## src/rtl/cpu_pkg.sv

```systemverilog
// Shared CPU definitions: word/PC widths, instruction and PC types, opcode field location.
package cpu_pkg;

  localparam int unsigned INSTR_W = 19;
  localparam int unsigned PC_W    = 19;

  typedef logic [INSTR_W-1:0] instr_t;
  typedef logic [PC_W-1:0]    pc_t;

  localparam int unsigned OPC_MSB = 12;
  localparam int unsigned OPC_LSB = 9;
  localparam int unsigned OPC_W   = OPC_MSB - OPC_LSB + 1;

  typedef struct packed {
    pc_t    pc;
    instr_t instr;
  } fetch_entry_t;

  function automatic logic [OPC_W-1:0] opcode_of(input instr_t i);
    return i[OPC_MSB:OPC_LSB];
  endfunction

endpackage

```

## src/rtl/ifu_fifo.sv

```systemverilog
// Prefetch FIFO for the fetch unit: DEPTH entries (power of two), push/pop/flush, live count.
module ifu_fifo
  import cpu_pkg::*;
#(
  parameter int unsigned DATA_W = 38,
  parameter int unsigned DEPTH  = 4
) (
  input  logic                       clk,
  input  logic                       reset,
  input  logic                       push,
  input  logic [DATA_W-1:0]          push_data,
  input  logic                       pop,
  input  logic                       flush,
  output logic [DATA_W-1:0]          head,
  output logic [$clog2(DEPTH+1)-1:0] count
);

  localparam int unsigned AW = $clog2(DEPTH);
  localparam int unsigned CW = $clog2(DEPTH+1);

  logic [DATA_W-1:0] mem [DEPTH];
  logic [AW-1:0]     rd_ptr;
  logic [AW-1:0]     wr_ptr;

  always_ff @(posedge clk or negedge reset) begin
    if (!reset) begin
      rd_ptr <= '0;
      wr_ptr <= '0;
      count  <= '0;
      for (int unsigned i = 0; i < DEPTH; i++) mem[i] <= '0;
    end else if (flush) begin
      rd_ptr <= '0;
      wr_ptr <= '0;
      count  <= '0;
    end else begin
      if (push) begin
        mem[wr_ptr] <= push_data;
        wr_ptr      <= wr_ptr + AW'(1);
      end
      if (pop) rd_ptr <= rd_ptr + AW'(1);
      case ({push, pop})
        2'b10:   count <= count + CW'(1);
        2'b01:   count <= count - CW'(1);
        default: ;
      endcase
    end
  end

  assign head = mem[rd_ptr];

endmodule

```

## src/rtl/instr_fetch_unit.sv

```systemverilog
// Instruction fetch unit: PC generation, one-cycle imem reads, prefetch FIFO, valid/ready to core.
// Optional `IFU_STALL_CNT_EN adds a saturating 16-bit stall_cnt output.
module instr_fetch_unit
  import cpu_pkg::*;
#(
  parameter int unsigned INSTR_W = cpu_pkg::INSTR_W,
  parameter int unsigned PC_W    = cpu_pkg::PC_W,
  parameter int unsigned DEPTH   = 4
) (
  input  logic               clk,
  input  logic               reset,
  output logic               imem_req,
  output logic [PC_W-1:0]    imem_addr,
  input  logic [INSTR_W-1:0] imem_rdata,
  input  logic               redirect_valid,
  input  logic [PC_W-1:0]    redirect_pc,
  output logic               instr_valid,
  output logic [INSTR_W-1:0] instr,
  output logic [PC_W-1:0]    instr_pc,
  input  logic               instr_ready
`ifdef IFU_STALL_CNT_EN
  ,
  output logic [15:0]        stall_cnt
`endif
);

  localparam int unsigned CW = $clog2(DEPTH+1);

  logic [PC_W-1:0]         fpc;
  logic [PC_W-1:0]         tag;
  logic                    infl;
  logic [CW-1:0]           cnt;
  logic                    push;
  logic                    pop;
  logic [PC_W+INSTR_W-1:0] head;

  // Counting the in-flight read against capacity guarantees its push always finds room.
  assign imem_req  = reset && !redirect_valid && ((32'(cnt) + 32'(infl)) < DEPTH);
  assign imem_addr = fpc;

  always_ff @(posedge clk or negedge reset) begin
    if (!reset) begin
      fpc  <= '0;
      tag  <= '0;
      infl <= 1'b0;
    end else if (redirect_valid) begin
      fpc  <= redirect_pc;
      infl <= 1'b0;
    end else begin
      infl <= imem_req;
      if (imem_req) begin
        fpc <= fpc + PC_W'(1);
        tag <= fpc;
      end
    end
  end

  assign instr_valid = (cnt != '0);
  assign push        = infl && !redirect_valid;
  assign pop         = instr_valid && instr_ready && !redirect_valid;

  ifu_fifo #(
    .DATA_W (PC_W + INSTR_W),
    .DEPTH  (DEPTH)
  ) u_fifo (
    .clk       (clk),
    .reset     (reset),
    .push      (push),
    .push_data ({tag, imem_rdata}),
    .pop       (pop),
    .flush     (redirect_valid),
    .head      (head),
    .count     (cnt)
  );

  assign {instr_pc, instr} = head;

`ifdef IFU_STALL_CNT_EN
  // The first edge after reset release is skipped: no fetch could have returned before it.
  logic run;

  always_ff @(posedge clk or negedge reset) begin
    if (!reset) begin
      run       <= 1'b0;
      stall_cnt <= '0;
    end else begin
      run <= 1'b1;
      if (run && instr_ready && !instr_valid && (stall_cnt != '1))
        stall_cnt <= stall_cnt + 16'd1;
    end
  end
`endif

endmodule
```

## config.mk

```make
export PLATFORM = asap7
export DESIGN_NAME = instr_fetch_unit
export DESIGN_NICKNAME = d
export VERILOG_FILES = /design/src/rtl/cpu_pkg.sv /design/src/rtl/ifu_fifo.sv /design/src/rtl/instr_fetch_unit.sv
export SDC_FILE = /design/constraint.sdc
export NUM_CORES = 1
export LEC_CHECK = 0
export BUFFER_PORTS_ARGS = -buffer_cell BUFx4_ASAP7_75t_R
export CORE_ASPECT_RATIO = 1.4
export CORE_MARGIN = 2
export CORE_UTILIZATION = 40
export CORNER = WC
export CTS_BUF_LIST = BUFx16f_ASAP7_75t_R
export DETAILED_ROUTE_END_ITERATION = 7
export SYNTH_ARGS = -nofsm -noshare
export SYNTH_HDL_FRONTEND = slang
export SYNTH_SLANG_ARGS = --single-unit
```

## constraint.sdc

```tcl
# times in ps, capacitances in fF
create_clock -name clk -period 380 [get_ports clk]
set_input_delay 19 -clock clk [delete_from_list [all_inputs] [get_ports clk]]
set_output_delay 19 -clock clk [all_outputs]
set_load 2 [all_outputs]
```

## asap7_excerpts/config.mk

```make
# Excerpt of asap7/config.mk
# The design's config.mk overrides what is set with ?=.
export DONT_USE_CELLS          = *x1p*_ASAP7* *xp*_ASAP7*
export DONT_USE_CELLS          += SDF* ICG*
export IO_PLACER_H             ?= M4
export IO_PLACER_V             ?= M5
export PLACE_DENSITY ?= 0.60
export MIN_ROUTING_LAYER       ?= M2
export MIN_CLK_ROUTING_LAYER   ?= M4
export MAX_ROUTING_LAYER       ?= M7
```

## asap7_excerpts/tech.lef

```lef
# Excerpt of asap7/lef/asap7_tech_1x_201209.lef
LAYER M2
  TYPE ROUTING ;
  DIRECTION HORIZONTAL ;
  WIDTH 0.018 ;
  PITCH 0.045 0.036 ;
END M2
LAYER M3
  TYPE ROUTING ;
  DIRECTION VERTICAL ;
  PITCH 0.036 ;
  WIDTH 0.018 ;
END M3
LAYER M4
  TYPE ROUTING ;
  DIRECTION HORIZONTAL ;
  PITCH 0.048 ;
  WIDTH 0.024 ;
END M4
LAYER M5
  TYPE ROUTING ;
  DIRECTION VERTICAL ;
  PITCH 0.048 ;
  WIDTH 0.024 ;
END M5
LAYER M6
  TYPE ROUTING ;
  DIRECTION HORIZONTAL ;
  PITCH 0.064 ;
  WIDTH 0.032 ;
END M6
LAYER M7
  TYPE ROUTING ;
  DIRECTION VERTICAL ;
  PITCH 0.064 ;
  WIDTH 0.032 ;
  TYPE ROUTING ;
  DIRECTION VERTICAL ;
END M7
# Excerpt of asap7/lef/asap7sc7p5t_28_R_1x_220121a.lef
SITE asap7sc7p5t
  CLASS CORE ;
  SIZE 0.054 BY 0.270 ;
END asap7sc7p5t
```

## asap7_excerpts/setRC.tcl

```tcl
# Excerpt of asap7/setRC.tcl
# Resistance in kohm and capacitance in fF, per um of wire. Final timing uses extracted values instead.
set_layer_rc -layer M2 -resistance 4.62311E-02 -capacitance 1.84542E-01
set_layer_rc -layer M3 -resistance 3.63251E-02 -capacitance 1.53955E-01
set_layer_rc -layer M4 -resistance 2.03083E-02 -capacitance 1.89434E-01
set_layer_rc -layer M5 -resistance 1.93005E-02 -capacitance 1.71593E-01
set_layer_rc -layer M6 -resistance 1.18619E-02 -capacitance 1.76146E-01
set_layer_rc -layer M7 -resistance 1.25311E-02 -capacitance 1.47030E-01
set_wire_rc -signal -resistance 3.23151E-02 -capacitance 1.73323E-01
set_wire_rc -clock -resistance 5.13971E-02 -capacitance 1.44549E-01
```

## asap7_excerpts/cells.lib

```liberty
/* An excerpt, not the whole library; the values are those that the flow read. Cells: for some kinds
   of gate, the type with the most total area after synthesis (run 1). It also covers part of the
   worst setup path after synthesis (run 1). Delay tables are given for some arcs of that path, cut
   to the rows and columns near its slews and loads. All files have the units and conditions of the
   first. Everything else is left out. */
/* asap7/lib/NLDM/asap7sc7p5t_AO_RVT_SS_nldm_211120.lib.gz */
library (asap7sc7p5t_AO_RVT_SS_nldm_211120) {
  delay_model : table_lookup;
  capacitive_load_unit (1,ff);
  leakage_power_unit : "1pW";
  time_unit : "1ps";
  voltage_unit : "1V";
  nom_temperature : 100;
  nom_voltage : 0.63;
  operating_conditions (PVT_0P63V_100C) {
    process : 1;
    temperature : 100;
    voltage : 0.63;
  }
  lu_table_template (delay_template_7x7_x1) {
    variable_1 : input_net_transition;
    variable_2 : total_output_net_capacitance;
  }
  cell (AO21x1_ASAP7_75t_R) {
    area : 0.08748;
    leakage_power () {
      value : 1595.57;
    }
    pin (Y) {
      direction : output;
      function : "(A1 * A2) + (B)";
      max_capacitance : 46.08;
    }
    pin (A1) {
      direction : input;
      capacitance : 0.514506;
    }
    pin (A2) {
      direction : input;
      capacitance : 0.528252;
    }
    pin (B) {
      direction : input;
      capacitance : 0.529141;
    }
  }
  cell (AO21x2_ASAP7_75t_R) {
    area : 0.10206;
    pin (Y) {
      direction : output;
      function : "(A1 * A2) + (B)";
      max_capacitance : 92.16;
      timing () {
        related_pin : "A2";
        timing_sense : positive_unate;
        timing_type : combinational;
        cell_fall (delay_template_7x7_x1) {
          index_1 ("10, 20, 40");
          index_2 ("1.44, 2.88");
          values ( \
            "37.0867, 42.363", \
            "39.8211, 45.1128", \
            "46.0266, 51.2929" \
          );
        }
      }
    }
    pin (A1) {
      direction : input;
      capacitance : 0.514953;
    }
    pin (A2) {
      direction : input;
      capacitance : 0.529686;
    }
    pin (B) {
      direction : input;
      capacitance : 0.530288;
    }
  }
}
/* asap7/lib/NLDM/asap7sc7p5t_INVBUF_RVT_SS_nldm_220122.lib.gz */
library (asap7sc7p5t_INVBUF_RVT_SS_nldm_211120) {
  lu_table_template (delay_template_7x7_x1) {
    variable_1 : input_net_transition;
    variable_2 : total_output_net_capacitance;
  }
  cell (BUFx6f_ASAP7_75t_R) {
    area : 0.1458;
    pin (Y) {
      direction : output;
      function : "A";
      max_capacitance : 184.32;
      timing () {
        related_pin : "A";
        timing_sense : positive_unate;
        timing_type : combinational;
        cell_fall (delay_template_7x7_x1) {
          index_1 ("20, 40");
          index_2 ("2.88, 5.76");
          values ( \
            "28.8082, 32.1925", \
            "35.6888, 39.0962" \
          );
        }
      }
    }
    pin (A) {
      direction : input;
      capacitance : 1.11924;
    }
  }
}
/* asap7/lib/NLDM/asap7sc7p5t_SEQ_RVT_SS_nldm_220123.lib */
library (asap7sc7p5t_SEQ_RVT_SS_nldm_220123) {
  lu_table_template (delay_template_7x7) {
    variable_1 : input_net_transition;
    variable_2 : total_output_net_capacitance;
  }
  cell (DFFASRHQNx1_ASAP7_75t_R) {
    area : 0.37908;
    leakage_power () {
      value : 4004.39;
    }
    pin (QN) {
      direction : output;
      function : "IQN";
      max_capacitance : 46.08;
      timing () {
        related_pin : "CLK";
        timing_sense : non_unate;
        timing_type : rising_edge;
        cell_fall (delay_template_7x7) {
          index_1 ("5, 10");
          index_2 ("1.44, 2.88");
          values ( \
            "89.6984, 103.894", \
            "91.5516, 105.75" \
          );
        }
      }
    }
    pin (CLK) {
      direction : input;
      capacitance : 0.433982;
    }
    pin (D) {
      direction : input;
      capacitance : 0.527811;
    }
    pin (RESETN) {
      direction : input;
      capacitance : 0.704025;
    }
    pin (SETN) {
      direction : input;
      capacitance : 1.02641;
    }
    ff (IQN,IQNN) {
      clear : "!SETN";
      clocked_on : "CLK";
      next_state : "!D";
      preset : "!RESETN";
    }
  }
}
/* asap7/lib/NLDM/asap7sc7p5t_SIMPLE_RVT_SS_nldm_211120.lib.gz */
library (asap7sc7p5t_SIMPLE_RVT_SS_nldm_211120) {
  lu_table_template (delay_template_7x7_x1) {
    variable_1 : input_net_transition;
    variable_2 : total_output_net_capacitance;
  }
  cell (AND2x2_ASAP7_75t_R) {
    area : 0.08748;
    leakage_power () {
      value : 2258.46;
    }
    pin (Y) {
      direction : output;
      function : "(A * B)";
      max_capacitance : 92.16;
    }
    pin (A) {
      direction : input;
      capacitance : 0.447496;
    }
    pin (B) {
      direction : input;
      capacitance : 0.490388;
    }
  }
  cell (NAND2x1_ASAP7_75t_R) {
    area : 0.08748;
    leakage_power () {
      value : 1019.9;
    }
    pin (Y) {
      direction : output;
      function : "(!A) + (!B)";
      max_capacitance : 46.08;
    }
    pin (A) {
      direction : input;
      capacitance : 0.924899;
    }
    pin (B) {
      direction : input;
      capacitance : 0.924444;
    }
  }
  cell (NOR2x1_ASAP7_75t_R) {
    area : 0.08748;
    leakage_power () {
      value : 1352.53;
    }
    pin (Y) {
      direction : output;
      function : "(!A * !B)";
      max_capacitance : 46.08;
    }
    pin (A) {
      direction : input;
      capacitance : 0.940205;
    }
    pin (B) {
      direction : input;
      capacitance : 0.955654;
    }
  }
  cell (OR3x1_ASAP7_75t_R) {
    area : 0.08748;
    pin (Y) {
      direction : output;
      function : "(A) + (B) + (C)";
      max_capacitance : 46.08;
      timing () {
        related_pin : "A";
        timing_sense : positive_unate;
        timing_type : combinational;
        cell_fall (delay_template_7x7_x1) {
          index_1 ("40, 80");
          index_2 ("0.72, 1.44, 2.88");
          values ( \
            "48.7704, 54.2611, 63.2867", \
            "58.1873, 64.1409, 73.3708" \
          );
        }
      }
    }
    pin (A) {
      direction : input;
      capacitance : 0.549179;
    }
    pin (B) {
      direction : input;
      capacitance : 0.510903;
    }
    pin (C) {
      direction : input;
      capacitance : 0.511424;
    }
  }
  cell (OR4x1_ASAP7_75t_R) {
    area : 0.10206;
    pin (Y) {
      direction : output;
      function : "(A) + (B) + (C) + (D)";
      max_capacitance : 46.08;
      timing () {
        related_pin : "B";
        timing_sense : positive_unate;
        timing_type : combinational;
        cell_fall (delay_template_7x7_x1) {
          index_1 ("10, 20");
          index_2 ("0.72, 1.44, 2.88");
          values ( \
            "54.46, 60.7786, 70.8689", \
            "56.2461, 62.5703, 72.6589" \
          );
        }
      }
      timing () {
        related_pin : "D";
        timing_sense : positive_unate;
        timing_type : combinational;
        cell_fall (delay_template_7x7_x1) {
          index_1 ("20, 40, 80");
          index_2 ("0.72, 1.44, 2.88");
          values ( \
            "59.705, 66.0229, 76.118", \
            "62.8918, 69.2171, 79.3043", \
            "68.3739, 74.7798, 84.9038" \
          );
        }
      }
    }
    pin (A) {
      direction : input;
      capacitance : 0.553988;
    }
    pin (B) {
      direction : input;
      capacitance : 0.50988;
    }
    pin (C) {
      direction : input;
      capacitance : 0.505853;
    }
    pin (D) {
      direction : input;
      capacitance : 0.524946;
    }
  }
}
```

## Word-level counts from Yosys, hierarchy flattened

Index checks and enable logic that the tools add are counted.

- $lt $le $gt $ge: 4
- Bitwise operators: 3
- Multiplexer cells: 15
- Eq/ne operators: 2
- Reductions and logical operators: 14
- $add $sub $neg: 6

Operators with widths:

| operator | count |
|---|---|
| $bwmux W152 | 1 |
| $mux W38 | 3 |
| $bmux W38 S2 | 1 |
| $demux W38 S2 | 1 |
| $mux W19 | 2 |
| $add A19 B1 Y19 const B | 1 |
| $mux W2 | 4 |
| $ge A3 B3 Y1 const B | 2 |
| $logic_and A1 B1 Y1 | 6 |
| $not A2 Y3 | 2 |
| $pmux W3 S2 | 1 |
| $reduce_bool A2 Y1 | 3 |
| $reduce_bool A3 Y1 | 2 |
| $add A2 B1 Y2 const B | 2 |
| $add A3 B1 Y4 | 1 |
| $lt A4 B3 Y1 const B | 1 |
| $reduce_and A2 Y1 | 2 |
| $add A3 B1 Y3 const B | 1 |
| $lt A3 B1 Y1 const B | 1 |
| $mux W3 | 1 |
| $sub A3 B1 Y3 const B | 1 |
| $eq A2 B1 Y1 const B | 1 |
| $eq A2 B2 Y1 const B | 1 |
| $logic_not A1 Y1 | 1 |
| 2 further kinds | 2 |

- Register bits: 198
- Logic and storage cells: 54

## Longest topological paths before layout

Gate-level depths: netlist (run 1).

- Depth after elaboration: 6
- Depth in mapped cells: 8
- Mapped depth without buffers: 6

## Modules after synthesis

A second synthesis (run 1) with hierarchy kept.

- Cells, all modules: 1071
- Area total of the unflattened synthesis: 151.005 um^2

By module, submodules not included:

| module | area an instance (um^2) | seq. area each (um^2) | times used | cells each |
|---|---|---|---|---|
| ifu_fifo | 117.121 | 60.274 | 1 | 824 |
| instr_fetch_unit | 33.884 | 14.784 | 1 | 247 |

## Least setup slack after synthesis (run 1)

No wires, ideal clock.

- Path kind: register -> register
- From: register fpc[0], in the netlist imem_addr[0]
- To: register fpc[17], in the netlist imem_addr[17]
- Setup time: 11.9 ps
- Required time: 368.1 ps
- Cell stages (with the launch flop): 8
- Data arrival time: 423.0 ps
- Path buffers: 2
- Path slack: -54.9 ps
- Period minus slack after synthesis: 434.9 ps
- Cell sequence: DFFASRHQNx1 > OR3x1 > BUFx6f > OR4x1 > BUFx6f > OR3x1 > OR4x1 > AO21x2

- Longest elaborated chain between the ends: 3

RTL lines:

| element | RTL line | source |
|---|---|---|
| from (decl) | instr_fetch_unit.sv:29 | `logic [PC_W-1:0] fpc;` |
| from (signal assigned) | instr_fetch_unit.sv:47 | `fpc <= redirect_pc;` |
| from (signal assigned) | instr_fetch_unit.sv:52 | `fpc <= fpc + PC_W'(1);` |
| $add A19 B1 Y19 | instr_fetch_unit.sv:52 |  |
| $mux W19 | instr_fetch_unit.sv:51 | `if (imem_req) begin` |
| $mux W19 | instr_fetch_unit.sv:46 | `end else if (redirect_valid) begin` |

No other way between the ends. The select of a mux whose other input is x is not followed.
A chain may end at the register's enable or synchronous reset.

## Final worst setup path (run 1)

- From: register u_fifo.rd_ptr[0]
- To: output port instr_pc[5]

- Longest elaborated chain between the ends: 4

RTL lines:

| element | RTL line | source |
|---|---|---|
| from (decl) | ifu_fifo.sv:22 | `logic [AW-1:0] rd_ptr;` |
| from (signal assigned) | ifu_fifo.sv:40 | `if (pop) rd_ptr <= rd_ptr + AW'(1);` |
| $not A2 Y3 (implied by the code) | ifu_fifo.sv:49 | `assign head = mem[rd_ptr];` |
| $bmux W38 S2 | ifu_fifo.sv:49 |  |
| $mux W38 (implied by the code) (2 in series) | ifu_fifo.sv:49 |  |
| to (decl) | instr_fetch_unit.sv:19 | `output logic [PC_W-1:0] instr_pc,` |

No other way between the ends. The select of a mux whose other input is x is not followed.

## Use of the excerpt's cells after synthesis (run 1)

Cells by type:

| cell | count | total area (um^2) |
|---|---|---|
| DFFASRHQNx1 | 198 | 75.058 |
| AO21x1 | 172 | 15.047 |
| NAND2x1 | 91 | 7.961 |
| AND2x2 | 90 | 7.873 |
| NOR2x1 | 86 | 7.523 |
| OR3x1 | 15 | 1.312 |
| OR4x1 | 8 | 0.816 |
| BUFx6f | 3 | 0.437 |
| AO21x2 | 1 | 0.102 |
| types not in the excerpt (24) | 367 | 31.464 |
| all cells | 1031 | 147.593 |

## Worst setup path after synthesis (run 1), arc by arc

No wires, ideal clock.

- Path kind: register -> register
- Clock arrival at the launching flip-flop: 0.0 ps

Arc by arc:

| cell | timing arc | transitions | input transition (ps) | load capacitance (fF) | cell delay (ps) | output arrival (ps) |
|---|---|---|---|---|---|---|
| DFFASRHQNx1 | CLK->QN | rise->fall | 0.0 | 2.47 | 98.0 | 98.0 |
| OR3x1 | A->Y | fall->fall | 55.7 | 1.12 | 55.6 | 153.6 |
| BUFx6f | A->Y | fall->fall | 23.7 | 4.97 | 32.5 | 186.1 |
| OR4x1 | B->Y | fall->fall | 15.8 | 1.12 | 59.0 | 245.1 |
| BUFx6f | A->Y | fall->fall | 27.0 | 5.58 | 34.4 | 279.5 |
| OR3x1 | C->Y | fall->fall | 16.9 | 1.05 | 48.2 | 327.7 |
| OR4x1 | D->Y | fall->fall | 22.2 | 0.53 | 58.4 | 386.1 |
| AO21x2 | A2->Y | fall->fall | 21.3 | 0.52 | 36.8 | 423.0 |

- Data arrival time: 423.0 ps
- Required time: 368.1 ps
- Path slack: -54.9 ps

==> results of run 1 <==
==> metrics by stage <==
step	cell area [um2]	utilization (%)	total power, mW	hold slack, ps	worst slack, ps
finish	205.8	56.86	1.757	6.394	-60.20
global route	205.8	56.86	1.818	0.5070	-75.13
CTS	198.7	54.91	1.744	0.2758	-65.86
detailed placement	175.3	48.44	1.165	60.44	-48.81
global placement	175.3	48.44	1.162	59.48	-47.73
floorplan	156.7	-	0.9825	-9.248	-54.14
==> logic make-up after synthesis <==
logic type             after synthesis
AO/OA/AOI/OAI                      330
XOR/XNOR                             6
buffers and inverters              179
flip-flops                         198
other                                1
AND/OR/NAND/NOR                    317
==> sequential cells by signal (all words and copies together), names as in the netlist <==
register / flops
u_fifo.rd_ptr: 2
imem_addr: 19
u_fifo.count: 3
infl: 1
u_fifo.wr_ptr: 2
tag: 19
u_fifo.mem: 152
==> area by class of cell <==
type | count | share of cell area [%]
flip-flops and latches | 198 | 36.48
well taps | 166 | 2.353
clock inverters | 14 | 0.5385
multi-input cells | 655 | 32.75
tie cells | 198 | 4.209
clock buffers | 17 | 2.650
repair buffers | 303 | 18.72
inverters | 106 | 2.303
==> cells in the final DEF, fill, tap and decap left out, types with 8 or more instances in the layout <==
cell type,count
NOR2x1,66
AOI21x1,48
BUFx3,19
INVx1,104
BUFx6f,98
OR4x1,8
AO32x1,8
AND2x2,53
NOR2x2,20
BUFx16f,17
DFFASRHQNx1,198
AO21x1,172
BUFx4,61
BUFx2,81
NAND2x2,16
BUFx12f,36
TIEHIx1,198
AND2x4,37
OA211x2,38
NAND2x1,75
OR3x1,13
OA21x2,51
==> layer usage <==
metal / track usage [%] / wire length, um / up-vias
M6: 0 / 0 / 0
M2: 17.68 / 1352 / 6254
M3: 15.91 / 1788 / 522
M5: 1.631 / 58 / 0
M7: 0 / 0 / -
M4: 2.313 / 292 / 52
M1: - / - / 4085
==> power breakdown <==
part | leakage [nW] | switching (mW) | total, mW | internal, mW
sequential | 504 | 0.0768 | 0.625 | 0.547
combinational | 2010 | 0.283 | 0.684 | 0.399
clock | 137 | 0.197 | 0.449 | 0.252
total | 2650 | 0.556 | 1.76 | 1.20
==> worst max-delay path, cell delays in order, from the launching register on <==
cell         delay (ps)
DFFASRHQNx1          86
BUFx3                40
BUFx6f               36
BUFx12f              31
NAND2x1              13
OA211x2              54
AO21x1               42
BUFx6f               31
==> worst max-delay path by stage <==
stage / depth (start not counted) / to / slack [ps]
6_report: 7 / instr_pc[5] / -60
3_5_place_dp: 6 / imem_addr[13]$_DFFE_PN0P_ / -49
4_1_cts: 6 / instr[8] / -66
5_1_grt: 7 / instr_pc[5] / -75
3_3_place_gp: 6 / imem_addr[13]$_DFFE_PN0P_ / -48
2_1_floorplan: 7 / imem_addr[17]$_DFFE_PN0P_ / -54
==> synthesized netlist by cell type (all sizes together), types with 3 or more instances <==
library cell	instances	share of area, %
AND2	90	5.3
AND3	8	0.47
AND4	4	0.28
AO21	173	10
AO221	6	0.59
AO222	3	0.36
AO32	8	0.63
AOI21	48	3.8
BUF	73	3.8
DFFASRHQN	198	51
INV	106	3.2
NAND2	91	5.4
NOR2	86	5.1
OA21	51	3.5
OA211	38	3.0
OR2	9	0.55
OR3	16	0.96
OR4	9	0.63
XNOR2	3	0.33
XOR2	3	0.33
==> repair_timing <==
action                                  in CTS  in global routing
pin swaps                                   45                 17
cloned                                      22                  6
gates resized for setup                    258                111
endpoints found under the setup margin     152                199
hold buffers                                39                  4
setup buffers                               26                 15
hold endpoints to repair                   116                  6
==> results.toml, run 1 <==
[worst_hold_path]
holdPathStages = 3
min_from = "imem_rdata[13]"
hold_class = "primary input to register"
whs_endpoint = "u_fifo.mem[51]$_DFFE_PN0P_"

[drt]
drt-total-wl_um = 3491
drc = 0
ant_nets = 0
vias = 10910
routedWlPerCell_um = 2.107
firstDrtPassIters = 4
via_per_inst = 6.586
drtIter0Drc = 425

[yosys]
synthArstFlopShare_pct = 100.0
synth_comb_area_leader = "compound AO/OA/AOI/OAI gates"
ys_dominant_reg_cell = "DFFASRHQNx1"
yosys.area_share.simple_pct = 19.12
syn_area_um2 = 147.6
postSynthAreaPerCell_um2 = 0.1432
ys_ff_latch = 198
ys_warn_count = 1
yosys.area_share.adder_pct = 0
syn_inst = 1031
synthDistinctLibCells = 33
synth_xor_area_share_pct = 0.6520
synth-seq-area-share_pct = 50.85
synth_compound_area_share_pct = 22.41

[global_routing]
track_usage_pct = 7.717
grt_first_pass_wirelength_um = 5381
grt_start_max_net_pins = 90
grt-ovfl-total = 0
grt_pass1_vias = 9847

[setup_path]
worst_setup_path_start_kind = "register"
end_kind = "output port"
required_ps = 361
rrSetupSlack_ps = -50
r2r_cells = 6
cp-startpoint = "u_fifo.rd_ptr[0]$_DFFE_PN0P_"
crit_fanout = 8
r2r_end = "imem_addr[18]$_DFFE_PN0P_"
path_class = "register to output port"
r2r-start = "imem_addr[3]$_DFFE_PN0P_"
critPathArrivalTime_ps = 421

[cells_and_area]
final_nets = 1521
n_fill_cell = 1895
layout-drive-gt1-share_pct = 38.77
diodes = 0
multiInputGateArea_um2 = 67.37
layout.cells.non_filler = 1657
areaGrowthSynthToFinish_pct = 39.41
register_area_um2 = 75.06

[sta]
tightest_slew_ps = 217.3
slew_headroom_pct = 32.09
max_freq_ghz = 2.272
drv_slew = 0
final.setup.worst_slack_ps = -60.20
fin_crit_ps = 440.2
final.setup.tns_ps = -4149
setup_viol = 143
rsz0062_at_grt = "yes"
finalCritPeriodShare_pct = 115.8
clock_skew_ps = 7.942
hold_violations = 0

[clocking]
cts_buffers = 17
cts_tree = "built"
clock_latency_ps = 87
cts_buffer_depth = 2
root_buffer = "BUFx16f"
path_clk_slew_ps = 19
h-tree-depth = 4
cts_sinks = 198

[status]
violations = "negative setup slack"
status = "finished with violations"

[pwr]
power.density_nw_per_um2 = 8540
p_leak_nw = 2655
ir_worst_vdd_mv = 6.854

[floorplanning]
die_h_um = 26.73
fp-row-count = 83
ios = 101
chipWidth_um = 20.23
die_area_um2 = 540.8
initial_core_util_pct = 40.79
coreArea_um2 = 361.8

[place]
dp.cells = 1518
io_buffers = 100
hpwl_um = 2155
gp_congestion = 0.5355

[job]
drv_cap = 0
(Power assumes the default switching activity.)
==> run 2, diff against run 1 <==
ABC_CLOCK_PERIOD_IN_PS = 380   (was default)
CORE_UTILIZATION = 34   (was 40)
SKIP_LAST_GASP = 1   (was default)
==> run 2 against run 1 <==
Compared with the run above:
- the flow still finishes with violations (negative setup slack)
- core utilization decreased by 9.9 points
- via count decreased by 1.3%
- non-clock buffer count decreased by 23
- worst setup slack got worse by 8.1 ps
- critical endpoint is now instr[4]
==> results.toml, run 2 (synthesis gave the netlist of run 1 again) <==
[sta]
rsz0062_at_grt = "yes"
final.setup.worst_slack_ps = -68.34
fin_crit_ps = 448.3
setup_viol = 157
hold_violations = 0
drv_slew = 0
tightest_slew_ps = 249.4
hold-worst-slack_ps = 7.463
clock_skew_ps = 9.055
finalCritPeriodShare_pct = 118.0
slew_headroom_pct = 22.06
max_freq_ghz = 2.230

[drt]
routedWlPerCell_um = 2.137
via_per_inst = 6.532
dr_wl_m4_um = 290
wl_m2_um = 1349
m3WireLength_um = 1824
ant_nets = 0
drt-total-wl_um = 3524
firstDrtPassIters = 6
vias = 10770
drtIter0Drc = 181
drc = 0

[setup_path]
end_kind = "output port"
critPathMaxStageDelay_ps = 97
worst_setup_path_start_kind = "register"
required_ps = 361
crit_fanout = 25
cp_cell_sequence = "BUFx6f > BUFx12f > NAND2x1 > OA211x2 > AO21x1 > BUFx4"
path_class = "register to output port"
critPathArrivalTime_ps = 429
slowest_stage = "DFFASRHQNx1"

[cells_and_area]
largest_register_ffs = 152
n_fill_cell = 2166
layout-drive-gt1-share_pct = 36.49
regMostFlops = "u_fifo.mem"
postLayoutCoreUtil_pct = 46.94
register_area_um2 = 75.06
diodes = 0
multiInputGateArea_um2 = 66.51
final_nets = 1499
areaGrowthSynthToFinish_pct = 35.62
layout_common_cells = "198 x DFFASRHQNx1, 198 x TIEHIx1, 172 x AO21x1"

[status]
status = "finished with violations"
violations = "negative setup slack"

[pwr]
power.density_nw_per_um2 = 8270
p_int_mw = 1.121
netSwitchingPower_uw = 531.9
ir_worst_vdd_mv = 4.525
seqPwrFrac_pct = 37.5
p_leak_nw = 2470
switching_share_pct = 32.13
power_mw = 1.655
power.combinational.fraction_pct = 34.8
clock_power_share_pct = 27.6

[place]
hpwl_um = 2171
gp_congestion = 0.5465
io_buffers = 100
pre_cts_ws_ps = -43.75

[clocking]
cts_tree = "built"
clock_latency_ps = 87
root_buffer = "BUFx16f"
cts_sinks = 198
cts_buffer_depth = 2
h-tree-depth = 4
path_clk_slew_ps = 20
cts_buffers = 17

[global_routing]
track_usage_pct = 6.732
grt_first_pass_wirelength_um = 5332
grt_start_max_net_pins = 70
grt-ovfl-total = 0
grt_pass1_vias = 9660

[floorplanning]
fp-row-count = 90
coreArea_um2 = 426.5
die_h_um = 28.65
initial_core_util_pct = 34.61
chipWidth_um = 21.61
die_area_um2 = 619.1
ios = 101

[worst_hold_path]
hold_class = "primary input to register"

[job]
drv_cap = 0
## run 2: changes by cell type in the layout (fill, tap and decap cells not counted), moves of 5 or more
| cell | delta |
|---|---|
| NAND2x2 | -9 |
| BUFx2 | +9 |
| NAND2x1 | +9 |
| BUFx5 | +5 |
| NOR2x2 | -8 |
| NOR2x1 | +8 |
| BUFx6f | -64 |
| BUFx4 | +39 |
## run 2: power by group through the flow
stage | Combinational (mW) | Clock, mW | Sequential [mW]
final | 0.576 | 0.457 | 0.621
after global placement | 0.540 | 0 | 0.624
after CTS | 0.570 | 0.464 | 0.618
after global routing | 0.609 | 0.479 | 0.628
after detailed placement | 0.542 | 0 | 0.625
after floorplan | 0.365 | 0 | 0.618
## run 2: worst max-delay path: cells and delay by family, from the launching register on
family                 cells  cell delay [ps]
AO/OA/AOI/OAI              2               90
buffers and inverters      3              133
flip-flops                 1               97
AND/OR/NAND/NOR            1               17
## run 2: layer usage
layer / vias to the layer above / track usage (%) / share of wire, %
M1: 4041 / - / -
M4: 59 / 1.752 / 8.2
M6: 0 / 0 / 0
M2: 6161 / 15.33 / 38
M3: 510 / 14.10 / 52
M7: - / 0 / 0
M5: 0 / 1.524 / 1.7
## run 2: metrics by stage
| step | std cells | area, um2 | setup TNS, ps |
|---|---|---|---|
| finish | 1649 | 200.2 | -4222 |
| global route | 1649 | 200.2 | -5723 |
| CTS | 1628 | 191.1 | -4386 |
| detailed placement | 1520 | 174.5 | -623.8 |
| global placement | 1520 | 174.5 | -514.8 |
| floorplan | 1228 | 156.7 | -249.5 |
## run 2: timing repair
item | CTS | global route
pin swaps | 21 | 23
setup buffers | 25 | 14
setup endpoints to repair | 123 | 204
cloned | 13 | 9
gates resized for setup | 78 | 129
hold buffers | 39 | 0
endpoints found under the hold margin | 80 | 0
## run 2: final cells by class
cell class | count | area share, %
Sequential cell | 198 | 37.50
Multi-Input combinational cell | 655 | 33.23
Timing Repair Buffer | 280 | 16.26
Tie cell | 198 | 4.327
Clock buffer | 17 | 2.724
Tap cell | 180 | 2.622
Inverter | 106 | 2.353
Clock inverter | 14 | 0.9323
Timing Repair inverter | 1 | 0.05827
## run 2: worst paths after layout
| check | start | endpoint | slack, ps | depth (start not counted) |
|---|---|---|---|---|
| hold reg to reg | u_fifo.mem[69]$_DFFE_PN0P_ | u_fifo.mem[69]$_DFFE_PN0P_ | 84 | 1 |
| setup reg to reg | imem_addr[6]$_DFFE_PN0P_ | imem_addr[13]$_DFFE_PN0P_ | -54 | 6 |
| max in group asynchronous | reset | u_fifo.mem[72]$_DFFE_PN0P_ | 149 | 4 |
| hold / removal | redirect_pc[17] | imem_addr[17]$_DFFE_PN0P_ | 7 | 3 |
| setup / recovery | u_fifo.rd_ptr[0]$_DFFE_PN0P_ | instr[4] | -68 | 6 |
| min in group asynchronous | reset | u_fifo.mem[24]$_DFFE_PN0P_ | 9 | 3 |
==> run 3, diff against run 2 <==
SETUP_SLACK_MARGIN = 30.0   (was default)
==> run 3 against run 2 <==
Compared with the run above:
- clock skew down 0.65 ps
- the flow still finishes with violations (negative setup slack)
- worst hold slack worse by 2.1 ps
- critical endpoint is now instr_pc[15]
- die area unchanged
- critical path type unchanged
- via count up 2.6%
- first-iteration DRC count up 57%
==> results.toml, run 3 (synthesis gave the netlist of run 1 again) <==
[global_routing]
grt_pass1_vias = 10020
grt_first_pass_wirelength_um = 5574
track_usage_pct = 7.044
grt_start_max_net_pins = 71
grt-ovfl-total = 0

[floorplanning]
fp-row-count = 90
coreArea_um2 = 426.5
die_area_um2 = 619.1
chipWidth_um = 21.61
die_h_um = 28.65
ios = 101
initial_core_util_pct = 34.61

[drt]
drt-total-wl_um = 3724
drc = 0
firstDrtPassIters = 4
drtIter0Drc = 284
ant_nets = 0
via_per_inst = 6.541
vias = 11060
routedWlPerCell_um = 2.204

[sta]
clock_skew_ps = 8.401
hold_violations = 0
slew_headroom_pct = 17.12
setup_viol = 216
final.setup.worst_slack_ps = -70.76
fin_crit_ps = 450.8
max_freq_ghz = 2.218
drv_slew = 0
finalCritPeriodShare_pct = 118.6
tightest_slew_ps = 265.2
rsz0062_at_grt = "yes"
final.setup.tns_ps = -5476

[setup_path]
required_ps = 361
slowest_stage = "DFFASRHQNx1"
critPathMaxStageDelay_ps = 86
crit_fanout = 20
path_buf_inv = 3
critPathArrivalTime_ps = 432
path_class = "register to output port"
r2r-start = "imem_addr[6]$_DFFE_PN0P_"
end_kind = "output port"
worst_setup_path_start_kind = "register"
cp-startpoint = "u_fifo.rd_ptr[0]$_DFFE_PN0P_"
cpLargestDelayFamily = "buffers and inverters"
cp_cell_sequence = "BUFx10 > BUFx12f > NAND2x1 > OA211x2 > AO21x1 > BUFx4"

[clocking]
cts_buffers = 17
cts_buffer_depth = 2
h-tree-depth = 4
cts_sinks = 198
clock_latency_ps = 86
cts_tree = "built"
path_clk_slew_ps = 20
root_buffer = "BUFx16f"

[pwr]
power.combinational.fraction_pct = 35.9
seqPwrFrac_pct = 37.0
ir_worst_vdd_mv = 4.127
switching_share_pct = 32.53
p_int_mw = 1.146
power_mw = 1.702
netSwitchingPower_uw = 553.8
p_leak_nw = 2820
clock_power_share_pct = 27.2
power.density_nw_per_um2 = 8040

[cells_and_area]
layout-drive-gt1-share_pct = 41.72
areaGrowthSynthToFinish_pct = 43.45
layout_common_cells = "198 x DFFASRHQNx1, 198 x TIEHIx1, 172 x AO21x1"
diodes = 0
regMostFlops = "u_fifo.mem"
layout.cells.non_filler = 1690
final_nets = 1539
largest_register_ffs = 152
postLayoutCoreUtil_pct = 49.64

[place]
hpwl_um = 2243
io_buffers = 100
gp_congestion = 0.5433
dp.cells = 1516

[status]
status = "finished with violations"
violations = "negative setup slack"

[worst_hold_path]
hold_class = "primary input to register"
min_from = "imem_rdata[13]"

[job]
drv_cap = 0
run 3: power groups by stage:
stage	sequential, mW	clock [mW]	combinational (mW)
floorplan	0.620	0	0.369
global placement	0.626	0	0.536
detailed placement	0.627	0	0.539
CTS	0.623	0.467	0.588
global route	0.635	0.482	0.644
finish	0.629	0.462	0.611
run 3: through the flow:
| stage | cell area, um2 | hold WS [ps] | setup WS [ps] |
|---|---|---|---|
| after floorplan | 160.2 | -9.248 | -53.52 |
| after global placement | 175.2 | 57.22 | -32.99 |
| after detailed placement | 175.2 | 59.17 | -34.32 |
| after CTS | 200.8 | 0.7028 | -70.62 |
| after global routing | 211.7 | 0.4907 | -80.72 |
| final | 211.7 | 5.397 | -70.76 |
run 3: worst paths after layout:
| path | to | slack [ps] | cells after the start |
|---|---|---|---|
| setup reg to reg | imem_addr[13]$_DFFE_PN0P_ | -42 | 6 |
| max in group asynchronous | u_fifo.mem[76]$_DFFE_PN0P_ | 131 | 4 |
| min in group asynchronous | imem_addr[1]$_DFFE_PN0P_ | 11 | 3 |
| setup / recovery | instr_pc[15] | -71 | 6 |
| hold / removal | u_fifo.mem[89]$_DFFE_PN0P_ | 5 | 3 |
| hold reg to reg | u_fifo.mem[95]$_DFFE_PN0P_ | 84 | 1 |
run 3: metal layers:
metal	track usage (%)	vias up	wire length (um)	part of all wire [%]
M1	-	4123	-	-
M4	1.891	51	257	6.9
M6	0	0	0	0
M3	15.35	489	2013	54
M5	1.486	0	57	1.5
M7	0	-	0	0
M2	15.36	6392	1395	37
run 3: worst min-delay path, delay by kind of cell:
family,cells,cell delay (ps)
AOI/OAI and AO/OA,1,31
buffers and inverters,2,63
run 3: layout make-up:
cell class                 instances  area [um2]
tie                              198       8.661
sequential                       198       75.06
tap                              180       5.249
timing repair buffer             320       40.65
inverter                         106       4.724
clock inverter                    15       1.735
fill                            2102       214.7
clock buffer                      17       5.453
multi-input combinational        656       70.19
run 3: repair_timing:
action / CTS / global route
setup buffers: 37 / 34
setup endpoints to repair: 226 / 234
pin swaps: 34 / 33
hold endpoints to repair: 84 / 0
gates cloned: 20 / 12
hold buffers: 40 / 0
resized for setup: 210 / 137
